$ cat src/rtl/interrupt_controller.sv
// Peripheral interrupt receiver: edge-detected, masked requests queued in a FIFO with a pending/ack head.
// Optional saturating drop counter is enabled by defining INTC_OVERFLOW_COUNT_EN.
module interrupt_controller #(
    parameter int DEPTH  = 4,
    parameter int ADDR_W = 2
) (
    input  logic              clk,
    input  logic              rst,
    input  logic              interruptSignal,
    input  logic [3:0]        interruptIndex,
    input  logic [15:0]       data,
    input  logic [15:0]       intMask,
    input  logic              intAck,
    output logic              intPending,
    output logic [3:0]        intIndex,
    output logic [15:0]       intData,
    output logic [ADDR_W:0]   fifoCount,
    output logic [7:0]        overflowCount
);

    localparam logic [ADDR_W:0] FULL_COUNT = (ADDR_W + 1)'(DEPTH);

    logic              r_prevSignal;
    logic [ADDR_W-1:0] r_wrPtr;
    logic [ADDR_W-1:0] r_rdPtr;
    logic [ADDR_W:0]   r_count;
    logic [3:0]        r_memIndex [DEPTH];
    logic [15:0]       r_memData  [DEPTH];

    logic w_request;
    logic w_full;
    logic w_empty;
    logic w_pop;
    logic w_push;

    // A falling edge of the active-low request, filtered by the per-index mask.
    assign w_request = !interruptSignal && r_prevSignal && intMask[interruptIndex];
    assign w_full    = (r_count == FULL_COUNT);
    assign w_empty   = (r_count == '0);
    assign w_pop     = intAck && !w_empty;
    assign w_push    = w_request && (!w_full || w_pop);

    always_ff @(posedge clk or negedge rst) begin
        if (!rst) begin
            r_prevSignal <= 1'b1;
            r_wrPtr      <= '0;
            r_rdPtr      <= '0;
            r_count      <= '0;
        end else begin
            r_prevSignal <= interruptSignal;
            if (w_push) begin
                r_wrPtr <= r_wrPtr + 1'b1;
            end
            if (w_pop) begin
                r_rdPtr <= r_rdPtr + 1'b1;
            end
            case ({w_push, w_pop})
                2'b10:   r_count <= r_count + 1'b1;
                2'b01:   r_count <= r_count - 1'b1;
                default: r_count <= r_count;
            endcase
        end
    end

    // Storage needs no reset: the head outputs are forced to zero while empty.
    always_ff @(posedge clk) begin
        if (w_push) begin
            r_memIndex[r_wrPtr] <= interruptIndex;
            r_memData[r_wrPtr]  <= data;
        end
    end

    assign intPending = !w_empty;
    assign intIndex   = w_empty ? 4'h0  : r_memIndex[r_rdPtr];
    assign intData    = w_empty ? 16'h0 : r_memData[r_rdPtr];
    assign fifoCount  = r_count;

`ifdef INTC_OVERFLOW_COUNT_EN
    logic       w_drop;
    logic [7:0] r_overflowCount;

    assign w_drop = w_request && w_full && !w_pop;

    always_ff @(posedge clk or negedge rst) begin
        if (!rst) begin
            r_overflowCount <= 8'h00;
        end else if (w_drop && (r_overflowCount != 8'hFF)) begin
            r_overflowCount <= r_overflowCount + 8'h01;
        end
    end

    assign overflowCount = r_overflowCount;
`else
    assign overflowCount = 8'h00;
`endif

endmodule

$ cat config.mk
export PLATFORM = ihp-sg13g2
export DESIGN_NAME = interrupt_controller
export DESIGN_NICKNAME = d
export VERILOG_FILES = /design/src/rtl/interrupt_controller.sv
export SDC_FILE = /design/constraint.sdc
export NUM_CORES = 1
export LEC_CHECK = 0
export BUFFER_PORTS_ARGS = -buffer_cell sg13g2_buf_1
export CORE_MARGIN = 35
export CORE_UTILIZATION = 35
export CTS_BUF_LIST = sg13g2_buf_8
export DETAILED_ROUTE_END_ITERATION = 6
export GPL_TIMING_DRIVEN = 0
export PLACE_DENSITY = 0.59
export SLEW_MARGIN = 20
export SYNTH_ARGS = -nofsm -noshare
export SYNTH_HDL_FRONTEND = slang
export SYNTH_SLANG_ARGS = --single-unit
$ cat constraint.sdc
create_clock -name clk -period 3.4 [get_ports clk]
set_input_delay 0.17 -clock clk [delete_from_list [all_inputs] [get_ports clk]]
set_output_delay 0.17 -clock clk [all_outputs]
set_load 0.02 [all_outputs]
==> summary.txt, run 1 <==
DP HPWL -> 12.1 mm
Comb power frac -> 25.6%
Fillers -> 1251
Metal3 WL -> 7.24 mm
Count of pins over their slew limit -> 0
Yosys warnings -> 1
Largest net degree at the start of global routing -> 17
Metal4 Wirelength -> 27 um
Cts hold-fix bufs -> 0
Multi-input logic area -> 0.00302 mm^2
Die area -> 0.0475 mm^2
TNS Setup -> 0 ps
Commonest non-fill, non-tap cell in the layout -> buf_1
CP max FO -> 8
Syn_area_per_cell -> 26.2 um^2
Chip Width -> 218 um
Postcts setup bufs -> 0
Most frequent cells in the layout -> buf_1 (96), dfrbpq_1 (88), mux2_1 (86), tiehi (80), mux4_1 (23)
Peak Freq -> 0.532 GHz
Seq/Total Area, Yosys -> 56.3%
Storage element area -> 0.00431 mm^2
Worst ir drop on vdd -> 3.20 mV
Synth area leaders -> dfrbpq_1 (56%), mux2_1 (20%), mux4_1 (11%)
Count of cell types in the netlist -> 28
Grt ovf -> 0
Die Span Y -> 218 um
Tapcell count -> 0
Final WS setup -> 1520 ps
Main synth FF type -> dfrbpq_1
Failing checks -> fanout limit
Worst Max-Slew Pin Slew -> 458 ps
Worst slack, placed -> 1250 ps
Final setup violating endpoints -> 0
Max H-tree Level -> 4
Register bit total from synthesis -> 88
Worst Path Arrival -> 1990 ps
Antenna diodes -> 0
Run status -> finished, violations left
Longest Clk Path Bufs -> 2
RSZ-0062 raised after global routing -> false
Worst hold path class -> primary input to flip-flop
PwrDens -> 411 mW/mm^2
Placer Congestion -> 0.528
Vias -> 2594
Min Tclk post-route -> 1880 ps
Hold Vio Cnt, Final -> 0
Cell Area, Synth -> 0.00766 mm^2
Crit Path Category -> primary input to flip-flop
Clock network power share -> 16.8%
DRT Pass-1 Iters -> 4
Share of the synthesized area in the top cell type -> 56.3%
Detailed-route wire length -> 15.2 mm
Initial DRC count -> 87
# DRC -> 0
Clock root cell -> buf_8
Cell Int Power -> 0.00303 W
Yosys top cell by area -> dfrbpq_1
Initial antenna violation count -> 0
# rows -> 38
Vias in the first global route -> 2919
Core area -> 0.0212 mm^2
WL Metal2 -> 7.91 mm
Via-per-instance ratio -> 5.37
Worst-path clk slew -> 30 ps
Max-cap violation count -> 0
Sw frac -> 20.7%
Syn Inst Count -> 292
Nets -> 517
Skew-Pair Late Insertion Delay -> 230 ps
Area grow syn2layout -> 21.5%
Reg power frac -> 57.6%
Required @ worst endpoint -> 3510 ps
CTS tree -> done
Starting Density -> 36.1%
Number of port buffers -> 62
Crit. End Element -> flip-flop
Max-fanout violation count -> 1
Resize count post-CTS -> 0
R2r setup slk -> 1700 ps
Boundary pin count -> 72
Share of layout cells above drive strength 1 -> 5.80%
CTS buffer count -> 17
Leak Pwr -> 796 nW
Sw power -> 0.000793 W
Post-route clock period utilization -> 55.3%
Detail Route Antenna Nets -> 0
Setup Skew -> 4.26 ps
Hold WS -> 61.1 ps
First-pass GRT wire length -> 22.3 mm
Global Route Usage Sum -> 4.30%
Mean routed wirelength per cell -> 31.4 um
Slew HR -> 81.7%
Final Core Density -> 43.8%
Critical Path Start Type -> primary input
CTS Sinks -> 88
state kept, by name, summed over array words and instances (netlist names):
register / count
fifoCount: 3
r_memData: 64
r_memIndex: 16
r_prevSignal: 1
r_rdPtr: 2
r_wrPtr: 2
power groups by stage:
| stage | logic (W) | registers [W] | clock network [W] |
|---|---|---|---|
| finish | 0.000979 | 0.00220 | 0.000643 |
| global route | 0.00107 | 0.00224 | 0.000694 |
| CTS | 0.00100 | 0.00221 | 0.000656 |
| detailed placement | 0.000993 | 0.00223 | 0 |
| global placement | 0.000965 | 0.00221 | 0 |
| floorplan | 0.000786 | 0.00216 | 0 |
cell usage after synthesis, drive strengths merged, types with 2 or more instances:
cell type and instances:
buf 27, nand2 7, xnor2 4, dfrbpq 88, inv 6, o21ai 4, nand4 6, nor2 2
mux2 86, mux4 23, and2 22, a21oi 2, nor3 3
routing by layer:
layer   share of wire (%)  GRT usage, %  up-vias
Metal5                  0             0        -
Metal3                 48          7.42        8
Metal1                  -             -     1441
Metal2                 52          10.0     1145
Metal4               0.18             0        0
stage by stage:
step	instances	power, W	instance area [um^2]
after floorplan	378	0.00295	8280
after global placement	440	0.00317	8730
after detailed placement	458	0.00322	8860
after CTS	483	0.00387	9310
after global routing	483	0.00401	9310
final	483	0.00383	9310
final cells by class:
cell class | count | share of cell area (%)
Sequential cell | 88 | 46.3
Inverter | 6 | 0.351
Clock buffer | 17 | 4.31
Timing Repair Buffer | 80 | 6.24
Tie cell | 88 | 6.86
Buffer | 27 | 2.98
Multi-Input combinational cell | 169 | 32.5
Clock inverter | 8 | 0.468
cells by family (layout without fill, tap and decap cells):
| logic type | after synthesis | count (layout) | share of synthesized area [%] |
|---|---|---|---|
| and+or+nand+nor | 47 | 47 | 5.69 |
| other | 2 | 88 | 0.190 |
| buffers and inverters | 33 | 138 | 4.05 |
| DFF | 88 | 88 | 56.3 |
| xor gates and xnor gates | 5 | 5 | 0.948 |
| muxes | 109 | 109 | 31.8 |
| AOI/OAI and AO/OA | 8 | 8 | 1.02 |
critical path, cell delays in order:
cell	delay, ps
buf_8	50
buf_1	210
mux2_1	210
mux4_1	230
mux2_1	150
buf_8	80
buf_1	140
nand4_1	100
buf_2	120
buf_1	270
mux2_1	230
path summary, 6_finish.rpt:
| kind | endpoint | startpoint | cells past startpoint |
|---|---|---|---|
| min reg2reg | r_wrPtr[1] | r_wrPtr[1] | 1 |
| min | r_prevSignal | interruptSignal | 2 |
| max reg2reg | r_memData[2][11] | fifoCount[0] | 9 |
| max in group asynchronous | r_rdPtr[1] | rst | 1 |
| min in group asynchronous | fifoCount[1] | rst | 1 |
| max | r_memData[0][13] | interruptIndex[0] | 11 |
Power figures use the tool's default switching activity.
==> run 2, diff against run 1 <==
--- a/config.mk
+++ b/config.mk
@@ -11,7 +11,7 @@
 export CTS_BUF_LIST = sg13g2_buf_8
 export DETAILED_ROUTE_END_ITERATION = 6
 export GPL_TIMING_DRIVEN = 0
-export PLACE_DENSITY = 0.59
+export PLACE_DENSITY = 0.62
 export SLEW_MARGIN = 20
 export SYNTH_ARGS = -nofsm -noshare
 export SYNTH_HDL_FRONTEND = slang
==> constraint.sdc (replaced) <==
create_clock -name clk -period 1.71 [get_ports clk]
set_input_delay 0.0855 -clock clk [delete_from_list [all_inputs] [get_ports clk]]
set_output_delay 0.0855 -clock clk [all_outputs]
set_load 0.02 [all_outputs]
==> summary.txt, run 2 (synthesis gave the netlist of run 1 again) <==
Grt ovf -> 0
Cell Int Power -> 0.00604 W
Detail Route Antenna Nets -> 0
TNS Setup -> 0 ps
Mean routed wirelength per cell -> 31.1 um
Reg power frac -> 57.6%
First-pass GRT wire length -> 22.3 mm
Failing checks -> fanout limit
Comb power frac -> 25.7%
Antenna diodes -> 0
Clock network power share -> 16.6%
Die Span Y -> 218 um
Required @ worst endpoint -> 1820 ps
Largest Register -> r_memData
Nets -> 520
Largest register FFs -> 64
Worst Max-Slew Pin Slew -> 281 ps
Worst hold path class -> primary input to flip-flop
Chip Width -> 218 um
Metal3 WL -> 6.99 mm
Skew-Pair Late Insertion Delay -> 230 ps
Min Tclk post-route -> 1610 ps
Overall Power -> 0.00762 W
Initial DRC count -> 100
Commonest non-fill, non-tap cell in the layout -> dfrbpq_1
Global Route Usage Sum -> 4.28%
Longest Clk Path Bufs -> 2
Most frequent cells in the layout -> dfrbpq_1 (88), mux2_1 (86), buf_1 (82), tiehi (80), mux4_1 (23)
Slew HR -> 88.8%
CTS buffer count -> 17
Worst Path Arrival -> 1720 ps
Run status -> finished, violations left
Metal4 Wirelength -> 111 um
DP HPWL -> 12.1 mm
Share of layout cells above drive strength 1 -> 9.05%
Post-route clock period utilization -> 94.1%
Area grow syn2layout -> 22.4%
RSZ-0062 raised after global routing -> false
Sw frac -> 20.7%
Storage element area -> 0.00431 mm^2
Multi-input logic area -> 0.00302 mm^2
Hold WS -> 51.3 ps
Largest net degree at the start of global routing -> 17
Core area -> 0.0212 mm^2
Crit Path Category -> primary input to flip-flop
Tapcell count -> 0
WL Metal2 -> 8.02 mm
Crit path buffers/inverters -> 7
DRT Pass-1 Iters -> 4
CTS Sinks -> 88
CTS tree -> done
Vias in the first global route -> 2917
# rows -> 38
Count of pins over their slew limit -> 0
Die area -> 0.0475 mm^2
Final setup violating endpoints -> 0
Worst path slowest cell -> mux4_1
Delay-heaviest family, CP -> buffers and inverters
Setup Skew -> 7.31 ps
Peak Freq -> 0.621 GHz
PwrDens -> 812 mW/mm^2
Worst-path clk slew -> 30 ps
Clock root cell -> buf_8
Detailed-route wire length -> 15.1 mm
Starting Density -> 36.1%
Fillers -> 1255
Crit-path cells -> buf_8 -> buf_2 -> mux2_1 -> mux4_1 -> mux2_1 -> buf_8 -> buf_1 -> nand4_1 -> buf_2 -> buf_2 -> buf_2 -> mux2_1
Vias -> 2634
Via-per-instance ratio -> 5.42
Max H-tree Level -> 4
Placer Congestion -> 0.523
Crit. End Element -> flip-flop
Max incr delay on CP -> 210 ps
Max-fanout violation count -> 1
# DRC -> 0
Critical Path Most Common Cell -> buf_2
CP max FO -> 8
Boundary pin count -> 72
Initial antenna violation count -> 0
Max-cap violation count -> 0
Sw power -> 0.00158 W
Worst ir drop on vdd -> 15.7 mV
Number of port buffers -> 62
Leak Pwr -> 795 nW
Hold Vio Cnt, Final -> 0
Critical Path Start Type -> primary input
run 2: cell count changes in the layout (fill, tap and decap cells not counted):
| cell | before | now |
|---|---|---|
| buf_4 | 6 | 7 |
| dlygate4sd3_1 | 0 | 1 |
| buf_2 | 3 | 18 |
| buf_1 | 96 | 82 |
run 2: worst paths after layout:
path	end	slack, ps	startpoint	cells past startpoint
max	r_memIndex[0][3]	100	interruptIndex[0]	12
min	r_memIndex[3][0]	50	interruptIndex[0]	2
max reg2reg	r_memIndex[0][3]	160	fifoCount[0]	10
min reg2reg	r_wrPtr[1]	310	r_wrPtr[1]	1
max in group asynchronous	r_rdPtr[0]	1470	rst	1
min in group asynchronous	fifoCount[1]	220	rst	1
run 2: cell type report:
class,instances,area share (%)
flip-flops and latches,88,46.0
plain buffers,27,2.96
clock buffers,17,4.28
repair buffers,83,6.89
inverters,6,0.348
tie cells,88,6.81
multi-input cells,169,32.2
clock inverters,8,0.465
run 2: what timing repair did:
item | in CTS | in global routing
resized for setup | 10 | 5
pin swaps | 0 | 3
hold buffers | 1 | 0
setup endpoints to repair | 71 | 51
endpoints found under the hold margin | 1 | 0
setup buffers | 0 | 2
run 2: stage by stage:
stage                     util (%)  std cells  instance area [um^2]  worst slack, ps
final                         44.1        486                  9370              101
after floorplan                  -        378                  8280              472
after CTS                     44.0        484                  9340             15.2
after global routing          44.1        486                  9370             20.1
after detailed placement      41.7        458                  8860             -313
after global placement        41.1        440                  8730              260
run 2: routing by layer:
metal   share of wire, %  global-route usage, %
Metal2                53                   10.2
Metal3                46                   7.21
Metal4              0.73                      0
Metal5                 0                      0
run 2: power by group through the flow:
stage | Clock [W] | Sequential [W] | Combinational [W]
after floorplan | 0 | 0.00430 | 0.00156
after detailed placement | 0 | 0.00443 | 0.00198
after CTS | 0.00129 | 0.00440 | 0.00199
final | 0.00127 | 0.00439 | 0.00196
after global routing | 0.00136 | 0.00446 | 0.00213
after global placement | 0 | 0.00439 | 0.00191
==> run 3, diff against run 2 <==
==> constraint.sdc (replaced) <==
create_clock -name clk -period 1.71 [get_ports clk]
set_input_delay 0.342 -clock clk [delete_from_list [all_inputs] [get_ports clk]]
set_output_delay 0.342 -clock clk [all_outputs]
set_load 0.02 [all_outputs]
==> summary.txt, run 3 (synthesis gave the netlist of run 1 again) <==
Run status -> finished, violations left
Failing checks -> fanout limit
CTS Sinks -> 88
Detail Route Antenna Nets -> 0
Area grow syn2layout -> 24.4%
Chip Width -> 218 um
Worst ir drop on vdd -> 15.2 mV
Clock root cell -> buf_8
Worst slack, placed -> -569 ps
Final Core Density -> 44.9%
First-pass GRT wire length -> 22.4 mm
Nets -> 517
Most frequent cells in the layout -> dfrbpq_1 (88), mux2_1 (86), tiehi (80), buf_1 (65), buf_8 (27)
Initial antenna violation count -> 0
Slew HR -> 88.9%
Final cell count without fillers -> 483
Worst Path Arrival -> 1770 ps
Tapcell count -> 0
Initial DRC count -> 86
Setup Skew -> 5.99 ps
Count of pins over their slew limit -> 0
Crit Path Category -> primary input to flip-flop
TNS Setup -> 0 ps
Largest Register -> r_memData
Cts hold-fix bufs -> 0
Starting Density -> 36.1%
PwrDens -> 810 mW/mm^2
CTS buffer count -> 17
Hold Vio Cnt, Final -> 0
DRT Pass-1 Iters -> 4
Largest net degree at the start of global routing -> 17
Largest register FFs -> 64
Final setup violating endpoints -> 0
Vias in the first global route -> 2933
CP max FO -> 8
Commonest non-fill, non-tap cell in the layout -> dfrbpq_1
Global Route Usage Sum -> 4.30%
Placer Congestion -> 0.523
Share of layout cells above drive strength 1 -> 12.2%
DP Cell Count -> 458
DP HPWL -> 12.1 mm
Hold_sp -> interruptSignal
Peak Freq -> 0.603 GHz
# rows -> 38
Final WS setup -> 50.7 ps
Max-fanout violation count -> 1
CP startpoint -> interruptIndex[0]
Min Tclk post-route -> 1660 ps
Mean routed wirelength per cell -> 31.4 um
Worst Max-Slew Pin Slew -> 278 ps
Number of port buffers -> 62
Antenna diodes -> 0
Grt ovf -> 0
Worst hold path class -> primary input to flip-flop
Die Span Y -> 218 um
Skew-Pair Late Insertion Delay -> 230 ps
Die area -> 0.0475 mm^2
Detailed-route wire length -> 15.2 mm
Longest Clk Path Bufs -> 2
Reg2reg start -> fifoCount[0]
Worst-path clk slew -> 30 ps
Critical Path Start Type -> primary input
Leak Pwr -> 792 nW
# DRC -> 0
Core area -> 0.0212 mm^2
Crit. End Element -> flip-flop
Via-per-instance ratio -> 5.48
Required @ worst endpoint -> 1820 ps
Max-cap violation count -> 0
Max H-tree Level -> 4
Vias -> 2646
CTS tree -> done
Boundary pin count -> 72
Post-route clock period utilization -> 97.0%
==> run 3: per-stage QoR <==
step	instance area [um^2]	hold WS (ps)	total power, W
after floorplan	8280	281	0.00587
after global routing	9530	214	0.00805
after detailed placement	8860	302	0.00641
final	9530	234	0.00772
after global placement	8730	292	0.00631
after CTS	9440	226	0.00775
==> run 3: power breakdown <==
part	total, W	internal, W	switching [W]
combinational	0.00206	0.00132	0.000747
clock	0.00126	0.000738	0.000525
sequential	0.00439	0.00407	0.000318
total	0.00772	0.00613	0.00159
==> run 3: final timing paths <==
kind | endpoint | slack, ps | cells after the start
hold / removal | r_prevSignal | 230 | 2
hold reg to reg | r_wrPtr[1] | 310 | 1
min in group asynchronous | fifoCount[1] | 470 | 1
setup / recovery | r_memData[3][12] | 50 | 11
max in group asynchronous | r_rdPtr[0] | 1210 | 1
setup reg to reg | r_memIndex[0][3] | 240 | 9
==> run 3: worst max-delay path, stage by stage <==
cell	delay [ps]
buf_8	50
buf_4	120
mux2_1	180
mux4_1	210
mux2_1	140
buf_8	80
buf_2	110
nand4_1	90
buf_4	130
buf_4	140
mux2_1	170
==> run 3: cell type report <==
| class | instances | area [um^2] |
|---|---|---|
| buffer | 26 | 308 |
| clock buffer | 17 | 401 |
| clock inverter | 8 | 43.5 |
| fill | 1236 | 11700 |
| inverter | 6 | 32.7 |
| multi-input combinational | 169 | 3020 |
| sequential | 88 | 4310 |
| tie | 88 | 639 |
| timing repair buffer | 81 | 771 |
==> run 3: routing by layer <==
metal   vias up  global-route usage, %  routed length (um)
Metal2     1186                   10.3                8110
Metal1     1440                      -                   -
Metal3       20                   7.22                7000
Metal5        -                      0                   0
Metal4        0                      0                  71
==> run 3: timing repair <==
item / 4_1_cts / 5_1_grt
setup endpoints to repair: 81 / 38
pin swaps: 2 / 1
setup buffers: 0 / 1
gates resized for setup: 36 / 19
